==> src/rtl/rank_topk_sorter.sv <==
// Streaming top-K selection sorter: loads up to DEPTH {key,id} pairs, then
// repeatedly scans the stored frame for the best unselected entry and emits it.
module rank_topk_sorter #(
    parameter int KEY_W  = 32,
    parameter int ID_W   = 16,
    parameter int DEPTH  = 32,
    parameter int K      = DEPTH,
    parameter int ADDR_W = $clog2(DEPTH)
) (
    input  logic             clk,
    input  logic             reset,
    input  logic             cfg_desc,
    input  logic             in_valid,
    output logic             in_ready,
    input  logic [KEY_W-1:0] in_key,
    input  logic [ID_W-1:0]  in_id,
    input  logic             in_last,
    output logic             out_valid,
    input  logic             out_ready,
    output logic [KEY_W-1:0] out_key,
    output logic [ID_W-1:0]  out_id,
    output logic             out_last,
    output logic             busy
);

    localparam int               CNT_W  = ADDR_W + 1;
    localparam logic [CNT_W-1:0] K_C    = CNT_W'(K);
    localparam logic [CNT_W-1:0] LAST_C = CNT_W'(DEPTH - 1);
    localparam logic [CNT_W-1:0] ONE_C  = CNT_W'(1);

    typedef enum logic [1:0] {
        ST_LOAD = 2'd0,
        ST_SCAN = 2'd1,
        ST_EMIT = 2'd2
    } state_e;

    state_e            state_q, state_d;
    logic [CNT_W-1:0]  count_q, count_d;
    logic [CNT_W-1:0]  emitted_q, emitted_d;
    logic [CNT_W-1:0]  scan_q, scan_d;
    logic [DEPTH-1:0]  sel_q, sel_d;
    logic              mode_q, mode_d;
    logic              best_vld_q, best_vld_d;
    logic [ADDR_W-1:0] best_idx_q, best_idx_d;
    logic [KEY_W-1:0]  best_key_q, best_key_d;
    logic [ID_W-1:0]   best_id_q, best_id_d;
    logic              out_valid_q, out_valid_d;
    logic [KEY_W-1:0]  out_key_q, out_key_d;
    logic [ID_W-1:0]   out_id_q, out_id_d;
    logic              out_last_q, out_last_d;

    logic [KEY_W-1:0]  key_mem [DEPTH];
    logic [ID_W-1:0]   id_mem  [DEPTH];

    logic              accept_s;
    logic [ADDR_W-1:0] scan_addr_s;
    logic [KEY_W-1:0]  scan_key_s;
    logic [ID_W-1:0]   scan_id_s;
    logic              better_s;
    logic              take_s;
    logic              scan_done_s;
    logic [CNT_W-1:0]  k_eff_s;

    assign accept_s    = (state_q == ST_LOAD) && in_valid;
    assign scan_addr_s = scan_q[ADDR_W-1:0];
    assign scan_key_s  = key_mem[scan_addr_s];
    assign scan_id_s   = id_mem[scan_addr_s];
    // Strict comparison so an equal key never displaces the earlier arrival.
    assign better_s    = mode_q ? (scan_key_s > best_key_q) : (scan_key_s < best_key_q);
    assign take_s      = !sel_q[scan_addr_s] && (!best_vld_q || better_s);
    assign scan_done_s = (scan_q == (count_q - ONE_C));
    assign k_eff_s     = (K_C < count_q) ? K_C : count_q;

    assign in_ready  = (state_q == ST_LOAD);
    assign busy      = (state_q != ST_LOAD);
    assign out_valid = out_valid_q;
    assign out_key   = out_key_q;
    assign out_id    = out_id_q;
    assign out_last  = out_last_q;

    // Entry storage; contents are qualified by count/mask so no reset is needed.
    always_ff @(posedge clk) begin
        if (accept_s) begin
            key_mem[count_q[ADDR_W-1:0]] <= in_key;
            id_mem[count_q[ADDR_W-1:0]]  <= in_id;
        end
    end

    // Next-state and datapath decode for LOAD/SCAN/EMIT.
    always_comb begin
        state_d     = state_q;
        count_d     = count_q;
        emitted_d   = emitted_q;
        scan_d      = scan_q;
        sel_d       = sel_q;
        mode_d      = mode_q;
        best_vld_d  = best_vld_q;
        best_idx_d  = best_idx_q;
        best_key_d  = best_key_q;
        best_id_d   = best_id_q;
        out_valid_d = out_valid_q;
        out_key_d   = out_key_q;
        out_id_d    = out_id_q;
        out_last_d  = out_last_q;
        case (state_q)
            ST_LOAD: begin
                if (in_valid) begin
                    count_d = count_q + ONE_C;
                    if (count_q == {CNT_W{1'b0}}) begin
                        mode_d = cfg_desc;
                    end else begin
                        mode_d = mode_q;
                    end
                    if (in_last || (count_q == LAST_C)) begin
                        state_d    = ST_SCAN;
                        scan_d     = {CNT_W{1'b0}};
                        best_vld_d = 1'b0;
                    end else begin
                        state_d = ST_LOAD;
                    end
                end else begin
                    count_d = count_q;
                end
            end
            ST_SCAN: begin
                if (take_s) begin
                    best_vld_d = 1'b1;
                    best_idx_d = scan_addr_s;
                    best_key_d = scan_key_s;
                    best_id_d  = scan_id_s;
                end else begin
                    best_vld_d = best_vld_q;
                end
                if (scan_done_s) begin
                    state_d     = ST_EMIT;
                    out_valid_d = 1'b1;
                    out_key_d   = take_s ? scan_key_s : best_key_q;
                    out_id_d    = take_s ? scan_id_s : best_id_q;
                    out_last_d  = ((emitted_q + ONE_C) == k_eff_s);
                end else begin
                    scan_d = scan_q + ONE_C;
                end
            end
            ST_EMIT: begin
                if (out_ready) begin
                    out_valid_d = 1'b0;
                    if (out_last_q) begin
                        state_d   = ST_LOAD;
                        count_d   = {CNT_W{1'b0}};
                        sel_d     = {DEPTH{1'b0}};
                        emitted_d = {CNT_W{1'b0}};
                    end else begin
                        state_d           = ST_SCAN;
                        scan_d            = {CNT_W{1'b0}};
                        best_vld_d        = 1'b0;
                        sel_d[best_idx_q] = 1'b1;
                        emitted_d         = emitted_q + ONE_C;
                    end
                end else begin
                    out_valid_d = out_valid_q;
                end
            end
            default: begin
                state_d     = ST_LOAD;
                count_d     = {CNT_W{1'b0}};
                sel_d       = {DEPTH{1'b0}};
                emitted_d   = {CNT_W{1'b0}};
                out_valid_d = 1'b0;
            end
        endcase
    end

    // State and control registers with asynchronous reset.
    always_ff @(posedge clk or posedge reset) begin
        if (reset) begin
            state_q     <= ST_LOAD;
            count_q     <= {CNT_W{1'b0}};
            emitted_q   <= {CNT_W{1'b0}};
            scan_q      <= {CNT_W{1'b0}};
            sel_q       <= {DEPTH{1'b0}};
            mode_q      <= 1'b0;
            best_vld_q  <= 1'b0;
            best_idx_q  <= {ADDR_W{1'b0}};
            best_key_q  <= {KEY_W{1'b0}};
            best_id_q   <= {ID_W{1'b0}};
            out_valid_q <= 1'b0;
            out_key_q   <= {KEY_W{1'b0}};
            out_id_q    <= {ID_W{1'b0}};
            out_last_q  <= 1'b0;
        end else begin
            state_q     <= state_d;
            count_q     <= count_d;
            emitted_q   <= emitted_d;
            scan_q      <= scan_d;
            sel_q       <= sel_d;
            mode_q      <= mode_d;
            best_vld_q  <= best_vld_d;
            best_idx_q  <= best_idx_d;
            best_key_q  <= best_key_d;
            best_id_q   <= best_id_d;
            out_valid_q <= out_valid_d;
            out_key_q   <= out_key_d;
            out_id_q    <= out_id_d;
            out_last_q  <= out_last_d;
        end
    end

endmodule

==> config.mk <==
export PLATFORM = ihp-sg13g2
export DESIGN_NAME = rank_topk_sorter
export DESIGN_NICKNAME = d
export VERILOG_FILES = /design/src/rtl/rank_topk_sorter.sv
export SDC_FILE = /design/constraint.sdc
export NUM_CORES = 2
export LEC_CHECK = 0
export ABC_AREA = 1
export BUFFER_PORTS_ARGS = -buffer_cell sg13g2_buf_2
export CORE_UTILIZATION = 29
export CTS_BUF_LIST = sg13g2_buf_2 sg13g2_buf_4 sg13g2_buf_8
export CTS_CLUSTER_SIZE = 8
export DETAILED_ROUTE_END_ITERATION = 7
export SLEW_MARGIN = 10
export SYNTH_ARGS = -nofsm -noshare
export SYNTH_HDL_FRONTEND = slang
export SYNTH_SLANG_ARGS = --single-unit
==> constraint.sdc <==
create_clock -name clk -period 2.65 [get_ports clk]
set_input_delay 0 -clock clk [delete_from_list [all_inputs] [get_ports clk]]
set_output_delay 0 -clock clk [all_outputs]
set_load 0.02 [all_outputs]
==> ihp-sg13g2_excerpts/config.mk <==
# Some lines of ihp-sg13g2/config.mk
# A value set with ?= is a default, which the design's own settings replace.
export DONT_USE_CELLS += \
sg13g2_lgcp_1 \
sg13g2_sighold \
sg13g2_slgcp_1 \
sg13g2_dfrbp_2
export IO_PLACER_V ?= Metal2
export IO_PLACER_H ?= Metal3
export CORE_MARGIN ?= 17.5
export PLACE_DENSITY ?= 0.65
export MIN_ROUTING_LAYER    ?= Metal2
export MAX_ROUTING_LAYER    ?= Metal5
==> ihp-sg13g2_excerpts/tech.lef <==
# Some lines of ihp-sg13g2/lef/sg13g2_tech.lef
LAYER Metal2
  TYPE ROUTING ;
  DIRECTION VERTICAL ;
  PITCH 0.48 ;
  WIDTH 0.20 ;
END Metal2
LAYER Metal3
  TYPE ROUTING ;
  DIRECTION HORIZONTAL ;
  PITCH 0.42 ;
  WIDTH 0.20 ;
END Metal3
LAYER Metal4
  TYPE ROUTING ;
  DIRECTION VERTICAL ;
  PITCH 0.48 ;
  WIDTH 0.20 ;
END Metal4
LAYER Metal5
  TYPE ROUTING ;
  DIRECTION HORIZONTAL ;
  PITCH 0.42 ;
  WIDTH 0.20 ;
END Metal5
# Some lines of ihp-sg13g2/lef/sg13g2_stdcell.lef
SITE CoreSite
  CLASS CORE ;
  SIZE 0.48 BY 3.78 ;
END CoreSite
==> ihp-sg13g2_excerpts/setRC.tcl <==
# Some lines of ihp-sg13g2/setRC.tcl
# Resistance in kohm and capacitance in pF, per um of wire. Final timing uses extracted values instead.
set_layer_rc -layer Metal2 -resistance 2.53519E-03 -capacitance 1.69121E-04
set_layer_rc -layer Metal3 -resistance 1.54329E-03 -capacitance 1.82832E-04
set_layer_rc -layer Metal4 -resistance 6.31424E-04 -capacitance 1.66454E-04
set_layer_rc -layer Metal5 -resistance 6.84051E-04 -capacitance 8.57431E-05
set_wire_rc -signal -resistance 2.07259E-03 -capacitance 1.73072E-04
set_wire_rc -clock -resistance 2.48603E-03 -capacitance 1.44812E-04
==> ihp-sg13g2_excerpts/cells.lib <==
/* An excerpt, not the whole library; the values are those that the flow read. It holds, for a
   selection of cell families, the type with the most instances after synthesis. It also covers part
   of the worst setup path after layout. Some of that path's arcs have their delay table, with only
   the index points near the path's slews and loads. Of an arc's conditions, only those that set its
   delay on the path are kept. Further tables are examples, with their first few index points only.
   Other cells, attributes and tables are omitted. */
/* ihp-sg13g2/lib/sg13g2_stdcell_typ_1p20V_25C.lib */
library (sg13g2_stdcell_typ_1p20V_25C) {
  delay_model : table_lookup;
  capacitive_load_unit (1,pf);
  leakage_power_unit : "1pW";
  time_unit : "1ns";
  voltage_unit : "1V";
  nom_temperature : 25;
  nom_voltage : 1.2;
  operating_conditions (sg13g2_stdcell_typ_1p20V_25C) {
    process : 1;
    temperature : 25;
    voltage : 1.2;
  }
  power_lut_template (POWER_7x7ds1) {
    variable_1 : input_transition_time;
    variable_2 : total_output_net_capacitance;
  }
  lu_table_template (TIMING_DELAY_7x7ds1) {
    variable_1 : input_net_transition;
    variable_2 : total_output_net_capacitance;
  }
  power_lut_template (passive_POWER_7x1ds1) {
    variable_1 : input_transition_time;
  }
  cell (sg13g2_a21oi_2) {
    area : 14.5152;
    pin (Y) {
      direction : "output";
      function : "!((A1*A2)+B1)";
      max_capacitance : 0.6;
      timing () {
        related_pin : "B1";
        timing_sense : negative_unate;
        timing_type : combinational;
        when : "(A1 * !A2)";
        cell_rise (TIMING_DELAY_7x7ds1) {
          index_1 ("0.0186, 0.0966, 0.174");
          index_2 ("0.001, 0.0468");
          values ( \
            "0.0401992, 0.177198", \
            "0.0660543, 0.212434", \
            "0.0811689, 0.246335" \
          );
        }
      }
    }
    pin (A1) {
      direction : "input";
      capacitance : 0.00581304;
    }
    pin (A2) {
      direction : "input";
      capacitance : 0.00608028;
    }
    pin (B1) {
      direction : "input";
      capacitance : 0.00564011;
    }
  }
  cell (sg13g2_buf_1) {
    area : 7.2576;
    cell_leakage_power : 110.317;
    pin (X) {
      direction : "output";
      function : "A";
      max_capacitance : 0.3;
      timing () {
        related_pin : "A";
        timing_sense : positive_unate;
        timing_type : combinational;
        cell_rise (TIMING_DELAY_7x7ds1) {
          index_1 ("0.0186, 0.0966");
          index_2 ("0.001, 0.0234, 0.039");
          values ( \
            "0.0497009, 0.115315, 0.158891", \
            "0.0829743, 0.149228, 0.192875" \
          );
        }
      }
    }
    pin (A) {
      direction : "input";
      capacitance : 0.00226339;
    }
  }
  cell (sg13g2_dfrbpq_1) {
    area : 48.9888;
    cell_leakage_power : 510.516;
    pin (Q) {
      direction : "output";
      function : "IQ";
      max_capacitance : 0.3;
    }
    pin (CLK) {
      direction : "input";
      capacitance : 0.00276968;
      internal_power () {
        rise_power (passive_POWER_7x1ds1) {
          index_1 ("0.0186, 0.0966, 0.174");
          values ( \
            "0.0110468, 0.0106605, 0.0106869" \
          );
        }
      }
    }
    pin (D) {
      direction : "input";
      capacitance : 0.00141962;
    }
    pin (RESET_B) {
      direction : "input";
      capacitance : 0.00508666;
    }
    ff (IQ,IQN) {
      clear : "RESET_B'";
      clocked_on : "CLK";
      next_state : "D";
    }
  }
  cell (sg13g2_nand2_1) {
    area : 7.2576;
    cell_leakage_power : 81.2456;
    pin (Y) {
      direction : "output";
      function : "!(A*B)";
      max_capacitance : 0.3;
      internal_power () {
        related_pin : "B";
        rise_power (POWER_7x7ds1) {
          index_1 ("0.0186, 0.0966, 0.174");
          index_2 ("0.001, 0.0234, 0.039");
          values ( \
            "0.00191815, 0.00206323, 0.00203896", \
            "0.00176814, 0.00192937, 0.00193448", \
            "0.00188254, 0.00186873, 0.00190522" \
          );
        }
      }
    }
    pin (A) {
      direction : "input";
      capacitance : 0.00288593;
    }
    pin (B) {
      direction : "input";
      capacitance : 0.00297812;
    }
  }
  cell (sg13g2_nand2_2) {
    area : 10.8864;
    pin (Y) {
      direction : "output";
      function : "!(A*B)";
      max_capacitance : 0.6;
      timing () {
        related_pin : "B";
        timing_sense : negative_unate;
        timing_type : combinational;
        cell_fall (TIMING_DELAY_7x7ds1) {
          index_1 ("0.0186, 0.0966, 0.174");
          index_2 ("0.0468, 0.078");
          values ( \
            "0.133185, 0.199677", \
            "0.170153, 0.237361", \
            "0.201703, 0.271956" \
          );
        }
      }
    }
    pin (A) {
      direction : "input";
      capacitance : 0.00559162;
    }
    pin (B) {
      direction : "input";
      capacitance : 0.00571313;
    }
  }
  cell (sg13g2_nor2_2) {
    area : 10.8864;
    pin (Y) {
      direction : "output";
      function : "!(A+B)";
      max_capacitance : 0.3;
      timing () {
        related_pin : "B";
        timing_sense : negative_unate;
        timing_type : combinational;
        cell_rise (TIMING_DELAY_7x7ds1) {
          index_1 ("0.0186, 0.0966");
          index_2 ("0.0234, 0.039, 0.0648");
          values ( \
            "0.0993172, 0.144975, 0.219761", \
            "0.133242, 0.179925, 0.255235" \
          );
        }
      }
    }
    pin (A) {
      direction : "input";
      capacitance : 0.00580332;
    }
    pin (B) {
      direction : "input";
      capacitance : 0.00560432;
    }
  }
  cell (sg13g2_o21ai_1) {
    area : 9.072;
    cell_leakage_power : 126.64;
    pin (Y) {
      direction : "output";
      function : "!((A1+A2)*B1)";
      max_capacitance : 0.3;
    }
    pin (A1) {
      direction : "input";
      capacitance : 0.00337155;
    }
    pin (A2) {
      direction : "input";
      capacitance : 0.0033406;
    }
    pin (B1) {
      direction : "input";
      capacitance : 0.00320963;
    }
  }
}
Word level (Yosys, flattened, before mapping)
Memories as Yosys holds them, arrays and structs flattened.
Index checks and enable logic that the tools add are counted.
{"block": "word_totals", "reg_bits": 157, "ramBits": 1536, "input_bits": 54, "output_inout_bits": 52, "elab_cells": 105, "mem_count": 2}
{"memory": "key_mem", "words": 32, "word_bits": 32, "read_ports": 1, "rd_clocked_by_memory_dff": 0, "wr": 1, "line": "52", "rtl": "logic [KEY_W-1:0] key_mem [DEPTH];"}
{"memory": "id_mem", "words": 32, "word_bits": 16, "read_ports": 1, "rd_clocked_by_memory_dff": 0, "wr": 1, "line": "53", "rtl": "logic [ID_W-1:0] id_mem [DEPTH];"}
{"block": "classes", "n_addsub": 4, "magnitude_cmp": 6, "eq_ne": 13, "n_mux": 41, "n_bitwise": 4, "n_reduce_logical": 21}
{"operator": "$mux W32", "n": 3}
{"operator": "$mux W6", "n": 11}
{"operator": "$pmux W32 S2", "n": 1}
{"operator": "$pmux W6 S3", "n": 2}
{"operator": "$gt A32 B32 Y1", "n": 1}
{"operator": "$lt A32 B32 Y1", "n": 1}
{"operator": "$or A32 B32 Y32", "n": 1}
{"operator": "$add A6 B1 Y6 const B", "n": 3}
{"operator": "$mux W16", "n": 1}
{"operator": "$mux W1", "n": 14}
{"operator": "$ne A2 B2 Y1 const B", "n": 7}
{"operator": "$eq A6 B6 Y1", "n": 2}
{"operator": "$lt A5 B6 Y1 const B", "n": 2}
{"operator": "$pmux W6 S2", "n": 1}
{"operator": "$reduce_and A6 Y1", "n": 2}
{"operator": "$reduce_and A3 Y1", "n": 3}
{"operator": "$eq A6 B5 Y1 const B", "n": 1}
{"operator": "$logic_not A6 Y1", "n": 1}
{"operator": "$lt A6 B6 Y1 const A", "n": 1}
{"operator": "$mux W2", "n": 3}
{"operator": "$pmux W1 S3", "n": 2}
{"operator": "$pmux W2 S3", "n": 1}
{"operator": "$reduce_and A2 Y1", "n": 3}
{"operator": "$sub A6 B1 Y6 const B", "n": 1}
{"operator": "other kinds (15)", "n": 21}

Longest topological paths before layout
{"block": "depth", "depth_word": 8, "depth_mapped": 33, "depth_no_buf": 26}

Worst setup path after synthesis
Ideal clock, no wire load.
{"block": "synth_path", "path_type": "register -> register", "start": "register scan_q[1]", "end": "register best_idx_q[3]", "setup_time_ns": 0.127, "arrival_ns": 2.197, "required_time_ns": 2.523, "path_slack_ns": 0.327, "stages_incl_launch_ff": 30, "n_path_buf": 10, "synth_period_minus_slack_ns": 2.323, "path_cell_list": "dfrbpq_1 -> buf_16 -> inv_8 -> nor2_2 -> buf_8 -> buf_16 -> buf_16 -> buf_8 -> a21oi_1 -> nand3_1 -> nand3_1 -> nand3_1 -> nand2_2 -> xnor2_1 -> nand4_1 -> buf_2 -> nand3b_1 -> nor2_2 -> nand2_2 -> nand2_2 -> nand2_2 -> nand3_1 -> buf_4 -> nand2_2 -> buf_4 -> nor2_2 -> buf_8 -> buf_16 -> nand2_2 -> o21ai_1"}
{"block": "synth_between", "elab_chain_cells": 6, "word_cells_on_any_way": 10, "cone_classes": "order compare: 2; mux: 3; reduce/logical: 4; memory: 1"}
{"item": "start, declared", "line": "40", "rtl": "logic [CNT_W-1:0] scan_q, scan_d;"}
{"item": "start signal, assigned", "line": "179", "rtl": "scan_q <= {CNT_W{1'b0}};"}
{"item": "start signal, assigned", "line": "194", "rtl": "scan_q <= scan_d;"}
{"item": "$mem_v2 Z32 W32"}
{"item": "$lt A32 B32 Y1 / $gt A32 B32 Y1 (equally long branches)", "line": "69", "rtl": "assign better_s = mode_q ? (scan_key_s > best_key_q) : (scan_key_s < best_key_q);"}
{"item": "$mux W1", "line": "69"}
{"item": "$logic_or A1 B1 Y1", "line": "70", "rtl": "assign take_s = !sel_q[scan_addr_s] && (!best_vld_q || better_s);"}
{"item": "$logic_and A1 B1 Y1 (*)", "line": "70"}
{"item": "$reduce_and A2 Y1 (no line) (*)"}
{"item": "end signal, assigned", "line": "183", "rtl": "best_idx_q <= {ADDR_W{1'b0}};"}
{"item": "end signal, assigned", "line": "198", "rtl": "best_idx_q <= best_idx_d;"}
{"item": "end, declared", "line": "44", "rtl": "logic [ADDR_W-1:0] best_idx_q, best_idx_d;"}
Every way passes the cells marked *; elsewhere a longest branch is shown, timed or not. The select of a mux whose other input is x is not followed.
A chain may end at the register's enable or synchronous reset.

Final worst setup path
{"block": "layout_path", "start": "register scan_q[0]", "end": "register best_key_q[24]"}
{"block": "layout_between", "elab_chain_cells": 6, "word_cells_on_any_way": 10, "cone_classes": "order compare: 2; mux: 4; reduce/logical: 3; memory: 1"}
{"item": "$mem_v2 Z32 W32"}
{"item": "$lt A32 B32 Y1 / $gt A32 B32 Y1 (equally long branches)", "line": "69"}
{"item": "$mux W1", "line": "69"}
{"item": "$logic_or A1 B1 Y1", "line": "70"}
{"item": "$logic_and A1 B1 Y1", "line": "70"}
{"item": "$mux W32 (*)", "line": "126", "rtl": "if (take_s) begin"}
{"item": "end signal, assigned", "line": "184", "rtl": "best_key_q <= {KEY_W{1'b0}};"}
{"item": "end signal, assigned", "line": "199", "rtl": "best_key_q <= best_key_d;"}
{"item": "end, declared", "line": "45", "rtl": "logic [KEY_W-1:0] best_key_q, best_key_d;"}
Marks and branches as above.

The excerpt's cells in the synthesized netlist
{"cell": "nand2_1", "n": 2075, "area_um2": 15059.5}
{"cell": "dfrbpq_1", "n": 1693, "area_um2": 82938.0}
{"cell": "o21ai_1", "n": 1642, "area_um2": 14896.2}
{"cell": "buf_1", "n": 629, "area_um2": 4565.0}
{"cell": "nand2_2", "n": 42, "area_um2": 457.2}
{"cell": "nor2_2", "n": 6, "area_um2": 65.3}
{"cell": "a21oi_2", "n": 4, "area_um2": 58.1}
{"cell": "types not in the excerpt (26)", "n": 3022, "area_um2": 29339.8}
{"cell": "all cells", "n": 9113, "area_um2": 147379.2}

Slew, load and delay along the final worst setup path
Extracted parasitics: loads include the wires, and delays are computed at the effective capacitance, not at the whole load.
{"block": "layout_launch", "path_type": "register -> register", "launch_clk_at_ns": 0.5304}
{"cell": "dfrbpq_2", "arc": "CLK->Q", "edge_in_out": "rise->fall", "input_wire_delay_ns": 0.0000, "in_slew_ns": 0.0394, "fanout": 2, "output_load_pF": 0.0127, "cell_delay_ns": 0.1927, "out_arrival_ns": 0.7230}
{"cell": "buf_8", "arc": "A->X", "edge_in_out": "fall->fall", "input_wire_delay_ns": 0.0001, "in_slew_ns": 0.0327, "fanout": 6, "output_load_pF": 0.0792, "cell_delay_ns": 0.0958, "out_arrival_ns": 0.8190}
{"cell": "nor2_2", "arc": "A->Y", "edge_in_out": "fall->rise", "input_wire_delay_ns": 0.0028, "in_slew_ns": 0.0450, "fanout": 3, "output_load_pF": 0.0257, "cell_delay_ns": 0.1232, "out_arrival_ns": 0.9450}
{"cell": "buf_2", "arc": "A->X", "edge_in_out": "rise->rise", "input_wire_delay_ns": 0.0003, "in_slew_ns": 0.1202, "fanout": 3, "output_load_pF": 0.0242, "cell_delay_ns": 0.1370, "out_arrival_ns": 1.0823}
{"cell": "buf_16", "arc": "A->X", "edge_in_out": "rise->rise", "input_wire_delay_ns": 0.0002, "in_slew_ns": 0.0612, "fanout": 8, "output_load_pF": 0.0854, "cell_delay_ns": 0.0920, "out_arrival_ns": 1.1746}
{"cell": "buf_1", "arc": "A->X", "edge_in_out": "rise->rise", "input_wire_delay_ns": 0.0024, "in_slew_ns": 0.0356, "fanout": 2, "output_load_pF": 0.0152, "cell_delay_ns": 0.0986, "out_arrival_ns": 1.2756}
{"cell": "buf_2", "arc": "A->X", "edge_in_out": "rise->rise", "input_wire_delay_ns": 0.0002, "in_slew_ns": 0.0700, "fanout": 4, "output_load_pF": 0.0217, "cell_delay_ns": 0.1126, "out_arrival_ns": 1.3884}
{"cell": "a22oi_1", "arc": "A1->Y", "edge_in_out": "rise->fall", "input_wire_delay_ns": 0.0002, "in_slew_ns": 0.0551, "fanout": 1, "output_load_pF": 0.0038, "cell_delay_ns": 0.0716, "out_arrival_ns": 1.4602}
{"cell": "nand3_1", "arc": "A->Y", "edge_in_out": "fall->rise", "input_wire_delay_ns": 0.0000, "in_slew_ns": 0.0556, "fanout": 1, "output_load_pF": 0.0043, "cell_delay_ns": 0.0476, "out_arrival_ns": 1.5078}
{"cell": "nand3_1", "arc": "C->Y", "edge_in_out": "rise->fall", "input_wire_delay_ns": 0.0000, "in_slew_ns": 0.0607, "fanout": 1, "output_load_pF": 0.0145, "cell_delay_ns": 0.1542, "out_arrival_ns": 1.6620}
{"cell": "nand3_1", "arc": "A->Y", "edge_in_out": "fall->rise", "input_wire_delay_ns": 0.0002, "in_slew_ns": 0.1530, "fanout": 1, "output_load_pF": 0.0070, "cell_delay_ns": 0.0845, "out_arrival_ns": 1.7468}
{"cell": "nand2_2", "arc": "B->Y", "edge_in_out": "rise->fall", "input_wire_delay_ns": 0.0001, "in_slew_ns": 0.0724, "fanout": 3, "output_load_pF": 0.0494, "cell_delay_ns": 0.1626, "out_arrival_ns": 1.9095}
{"cell": "(+5 left out)"}
{"cell": "a21oi_2", "arc": "B1->Y", "edge_in_out": "fall->rise", "input_wire_delay_ns": 0.0001, "in_slew_ns": 0.0347, "fanout": 1, "output_load_pF": 0.0120, "cell_delay_ns": 0.0789, "out_arrival_ns": 2.3578}
{"cell": "nand2_1", "arc": "A->Y", "edge_in_out": "rise->fall", "input_wire_delay_ns": 0.0002, "in_slew_ns": 0.0748, "fanout": 1, "output_load_pF": 0.0066, "cell_delay_ns": 0.0733, "out_arrival_ns": 2.4313}
{"cell": "a21oi_2", "arc": "B1->Y", "edge_in_out": "fall->rise", "input_wire_delay_ns": 0.0001, "in_slew_ns": 0.0566, "fanout": 2, "output_load_pF": 0.0106, "cell_delay_ns": 0.0825, "out_arrival_ns": 2.5139}
{"cell": "nand3_1", "arc": "C->Y", "edge_in_out": "rise->fall", "input_wire_delay_ns": 0.0000, "in_slew_ns": 0.0727, "fanout": 1, "output_load_pF": 0.0040, "cell_delay_ns": 0.0934, "out_arrival_ns": 2.6074}
{"cell": "nand3_1", "arc": "B->Y", "edge_in_out": "fall->rise", "input_wire_delay_ns": 0.0000, "in_slew_ns": 0.0617, "fanout": 2, "output_load_pF": 0.0118, "cell_delay_ns": 0.0796, "out_arrival_ns": 2.6871}
{"cell": "nand2_2", "arc": "A->Y", "edge_in_out": "rise->fall", "input_wire_delay_ns": 0.0002, "in_slew_ns": 0.0702, "fanout": 3, "output_load_pF": 0.0146, "cell_delay_ns": 0.0754, "out_arrival_ns": 2.7627}
{"cell": "nor2_2", "arc": "B->Y", "edge_in_out": "fall->rise", "input_wire_delay_ns": 0.0001, "in_slew_ns": 0.0610, "fanout": 3, "output_load_pF": 0.0241, "cell_delay_ns": 0.1197, "out_arrival_ns": 2.8825}
{"cell": "buf_8", "arc": "A->X", "edge_in_out": "rise->rise", "input_wire_delay_ns": 0.0001, "in_slew_ns": 0.1174, "fanout": 8, "output_load_pF": 0.0787, "cell_delay_ns": 0.1294, "out_arrival_ns": 3.0120}
{"cell": "buf_4", "arc": "A->X", "edge_in_out": "rise->rise", "input_wire_delay_ns": 0.0024, "in_slew_ns": 0.0541, "fanout": 1, "output_load_pF": 0.0199, "cell_delay_ns": 0.1053, "out_arrival_ns": 3.1197}
{"cell": "buf_16", "arc": "A->X", "edge_in_out": "rise->rise", "input_wire_delay_ns": 0.0003, "in_slew_ns": 0.0373, "fanout": 7, "output_load_pF": 0.0414, "cell_delay_ns": 0.0729, "out_arrival_ns": 3.1928}
{"cell": "nand2b_2", "arc": "B->Y", "edge_in_out": "rise->fall", "input_wire_delay_ns": 0.0006, "in_slew_ns": 0.0246, "fanout": 1, "output_load_pF": 0.0057, "cell_delay_ns": 0.0396, "out_arrival_ns": 3.2331}
{"cell": "o21ai_1", "arc": "B1->Y", "edge_in_out": "fall->rise", "input_wire_delay_ns": 0.0000, "in_slew_ns": 0.0330, "fanout": 1, "output_load_pF": 0.0031, "cell_delay_ns": 0.0383, "out_arrival_ns": 3.2714}
{"block": "layout_path_end", "arrival_ns": 3.2715, "required_time_ns": 3.0462, "path_slack_ns": -0.2253}

==> key figures <==
Route
  • Metal3 routed WL: 172300 µm
  • Drt pass-1 iters: 5
  • Final ANT Viol Nets: 0
  • Vias per inst: 5.887
  • Per-cell routed wire length: 31.42 µm
  • DR WL Metal4: 14190 µm
  • Metal2 WL: 184500 µm
  • Drt total wl: 371200 µm
  • Initial DRC Count: 3771
  • Post-route DRC: 0
  • Routed via count: 69550

Clock network
  • Skew-Pair Late Insertion Delay: 530 ps
  • Root Buffer: buf_8
  • Clock Pin Slew Worst Setup and Hold Paths: 40 ps
  • Clock buffer count from CTS: 262
  • Max Root-Sink Buffers: 4
  • CTS sink count: 1693
  • CTS HTree Levels: 5
  • CTS tree: built

Cells and area
  • Share of layout cells above drive strength 1: 0.08279
  • Area growth from synthesis to final layout: 18.30%
  • Filler instances: 32660
  • Non-Filler Instances: 11810
  • Final #Nets: 11850
  • ANT cells: 0
  • Fin util: 0.3444

Floorplanning
  • Ports: 106
  • Die ar.: 559300 µm²
  • Initial cell density of the core: 0.2912
  • Tapcell Cnt: 0
  • Core area: 506200 µm²
  • Rows: 188
  • Die Wd: 747.9 µm
  • Die Span Y: 747.9 µm

GRT
  • GRT Util Overall: 0.08259
  • Pin count of the biggest net entering global routing: 17
  • Initial antenna violation count: 0
  • Grt ovf: 0
  • First-pass GRT wire length: 537300 µm
  • Number of global-route vias before repair: 69350

Synthesis
  • #FFs+latches synth: 1693
  • Post-synth top area share: 0.5628
  • Ranking of synthesized cells by area: dfrbpq_1, nand2_1, o21ai_1
  • Dominant cell type by area after synthesis: dfrbpq_1
  • Top FF cell, synth: dfrbpq_1
  • Synth cell types: 33
  • Mapped Area: 147400 µm²
  • Ys Warns: 1
  • Syn Inst Count: 9113
  • Avg Synthesized Cell Area: 16.17 µm²
  • Count leader, synth: nand2_1
  • Most instantiated cells after synthesis: nand2_1, dfrbpq_1, o21ai_1, nand3_1, nand2b_1
  • Register area share after synthesis: 0.5628

STA
  • Fin Hold WS: 88.18 ps
  • Final setup TNS: -17140 ps
  • Rel. slew slack: 0.7315
  • Tcrit/Tclk final: 1.085
  • Hold Violations, Final: 0
  • Final Setup Violations: 102
  • Highest Clock Rate: 347.8 MHz
  • Layout Skew: 23.81 ps
  • Max Slew Vio Count: 0
  • Setup slack after layout: -225.3 ps
  • Unrepaired setup endpoints after global routing: yes
  • Worst slew pin tran: 673.3 ps
  • Max-fanout violation count: 1
  • Min Tclk post-route: 2875 ps

Min path
  • Min-Delay Endpoint: key_mem[0][3]
  • Class of the worst hold path: in2reg
  • Worst hold start: in_key[3]
  • Hold depth: 4

Run status
  • Status: finished with violations
  • Failing checks: max-fanout violations, negative setup slack

Critical path
  • Reg2reg end: best_key_q[24]
  • R2R cell count: 28
  • Critical Path AT: 3270 ps
  • Worst path most repeated cell: nand3_1
  • Nature of the critical path endpoint: flop
  • Crit path max fanout: 8
  • Worst r2r src: scan_q[0]
  • R2R Setup Slk: -230 ps
  • CP peak stage delay: 190 ps
  • Critical Path Source Type: flop
  • Crit-path slowest cell: dfrbpq_2
  • Bufs and invs on worst path: 10
  • Required time of the critical path: 3050 ps
  • Crit path max-delay family: simple AND/OR/NAND/NOR gates
  • CP Class: reg2reg

Flow run
  • Max cap viols: 0

Placement
  • Final HPWL DP: 283900 µm
  • GPL Wtd Cong: 0.4639
  • Port-buffer cells: 105
  • Dpl ws: -561.7 ps
  • Inst Count DP: 11430

Power and ir drop
  • Peak VDD IR: 24.56 mV
  • P_leak: 21.54 µW
  • Pwr Density: 491.8 nW/µm²
[worst max-delay path by stage]
| stage | depth (start not counted) | start | slack (ps) | to |
|---|---|---|---|---|
| 6_report | 28 | scan_q[0] | -230 | best_key_q[24] |
| 4_1_cts | 27 | scan_q[0] | -150 | best_key_q[4] |
| 3_3_place_gp | 26 | scan_q[0] | -310 | out_id[7] |
| 3_5_place_dp | 28 | scan_q[0] | -560 | best_key_q[31] |
| 2_1_floorplan | 29 | scan_q[1] | 330 | best_idx_q[3] |
| 5_1_grt | 28 | scan_q[0] | -390 | best_key_q[11] |
[power breakdown]
group	switching, µW	internal [µW]	total (µW)
Sequential	1580	40700	42300
Combinational	16300	12800	29100
Clock	6730	7600	14400
[registers in the layout, summed over array words and instances, names as in the netlist]
signal / flops
key_mem: 1024
id_mem: 512
best_key_q: 32
out_key: 32
sel_q: 32
best_id_q: 16
out_id: 16
count_q: 6
emitted_q: 6
scan_q: 6
best_idx_q: 5
state_q: 2
best_vld_q: 1
mode_q: 1
out_last: 1
out_valid: 1
[cells in the final DEF (no fill, tap or decap), drive strengths merged, types with 9 or more instances in the layout]
cell | synthesis | routed
nand2b | 693 | 693
o21ai | 1642 | 1642
a21oi | 408 | 408
a22oi | 119 | 119
nor2 | 152 | 152
xnor2 | 15 | 15
buf | 865 | 1967
nand3 | 1093 | 1093
a221oi | 11 | 11
inv | 212 | 219
tiehi | 1 | 1536
nor3 | 38 | 38
dfrbpq | 1693 | 1693
nand2 | 2117 | 2117
nand3b | 9 | 9
dlygate4sd3 | 0 | 56
nor2b | 30 | 30
[metal layers]
metal	share of wire	track usage	up-vias
Metal5	0.00048	0	-
Metal4	0.038	0.002146	21
Metal3	0.46	0.1423	1669
Metal2	0.50	0.1895	32240
Metal1	-	-	35610
[area by class of cell]
cell class              instances  area [µm²]  area share
clock inverters                 7       43.55   0.0002498
inverters                     212        1208    0.006931
tie cells                    1536       11150     0.06394
multi-input cells            6342       54290      0.3114
flip-flops and latches       1693       82940      0.4757
repair buffers               1750       18280      0.1049
clock buffers                 273        6439     0.03693
[per-stage QoR]
stage	total power, µW	instance area, µm²
CTS	84910	173900
global placement	68510	165400
global route	89630	174300
finish	85750	174300
floorplan	59150	158500
detailed placement	68800	165400
[worst min-delay path: stages]
cell,delay [ps]
dlygate4sd3_1,360
buf_2,100
nand2_1,40
o21ai_1,50
[timing repair]
| action | in CTS | in global routing |
|---|---|---|
| setup endpoints to repair | 102 | 102 |
| pin swaps | 57 | 39 |
| setup buffers | 30 | 15 |
| hold endpoints to repair | 713 | 0 |
| resized for setup | 107 | 38 |
| hold buffers | 56 | 0 |
[cells by family after synthesis]
logic type	count (synthesis)	share of synthesized area
other	1	0.00004924
AO/OA/AOI/OAI	2183	0.1364
buffers and inverters	1077	0.06943
flip-flops	1693	0.5628
XOR/XNOR	19	0.001871
AND/OR/NAND/NOR	4140	0.2295
Power figures use the tool's default switching activity.
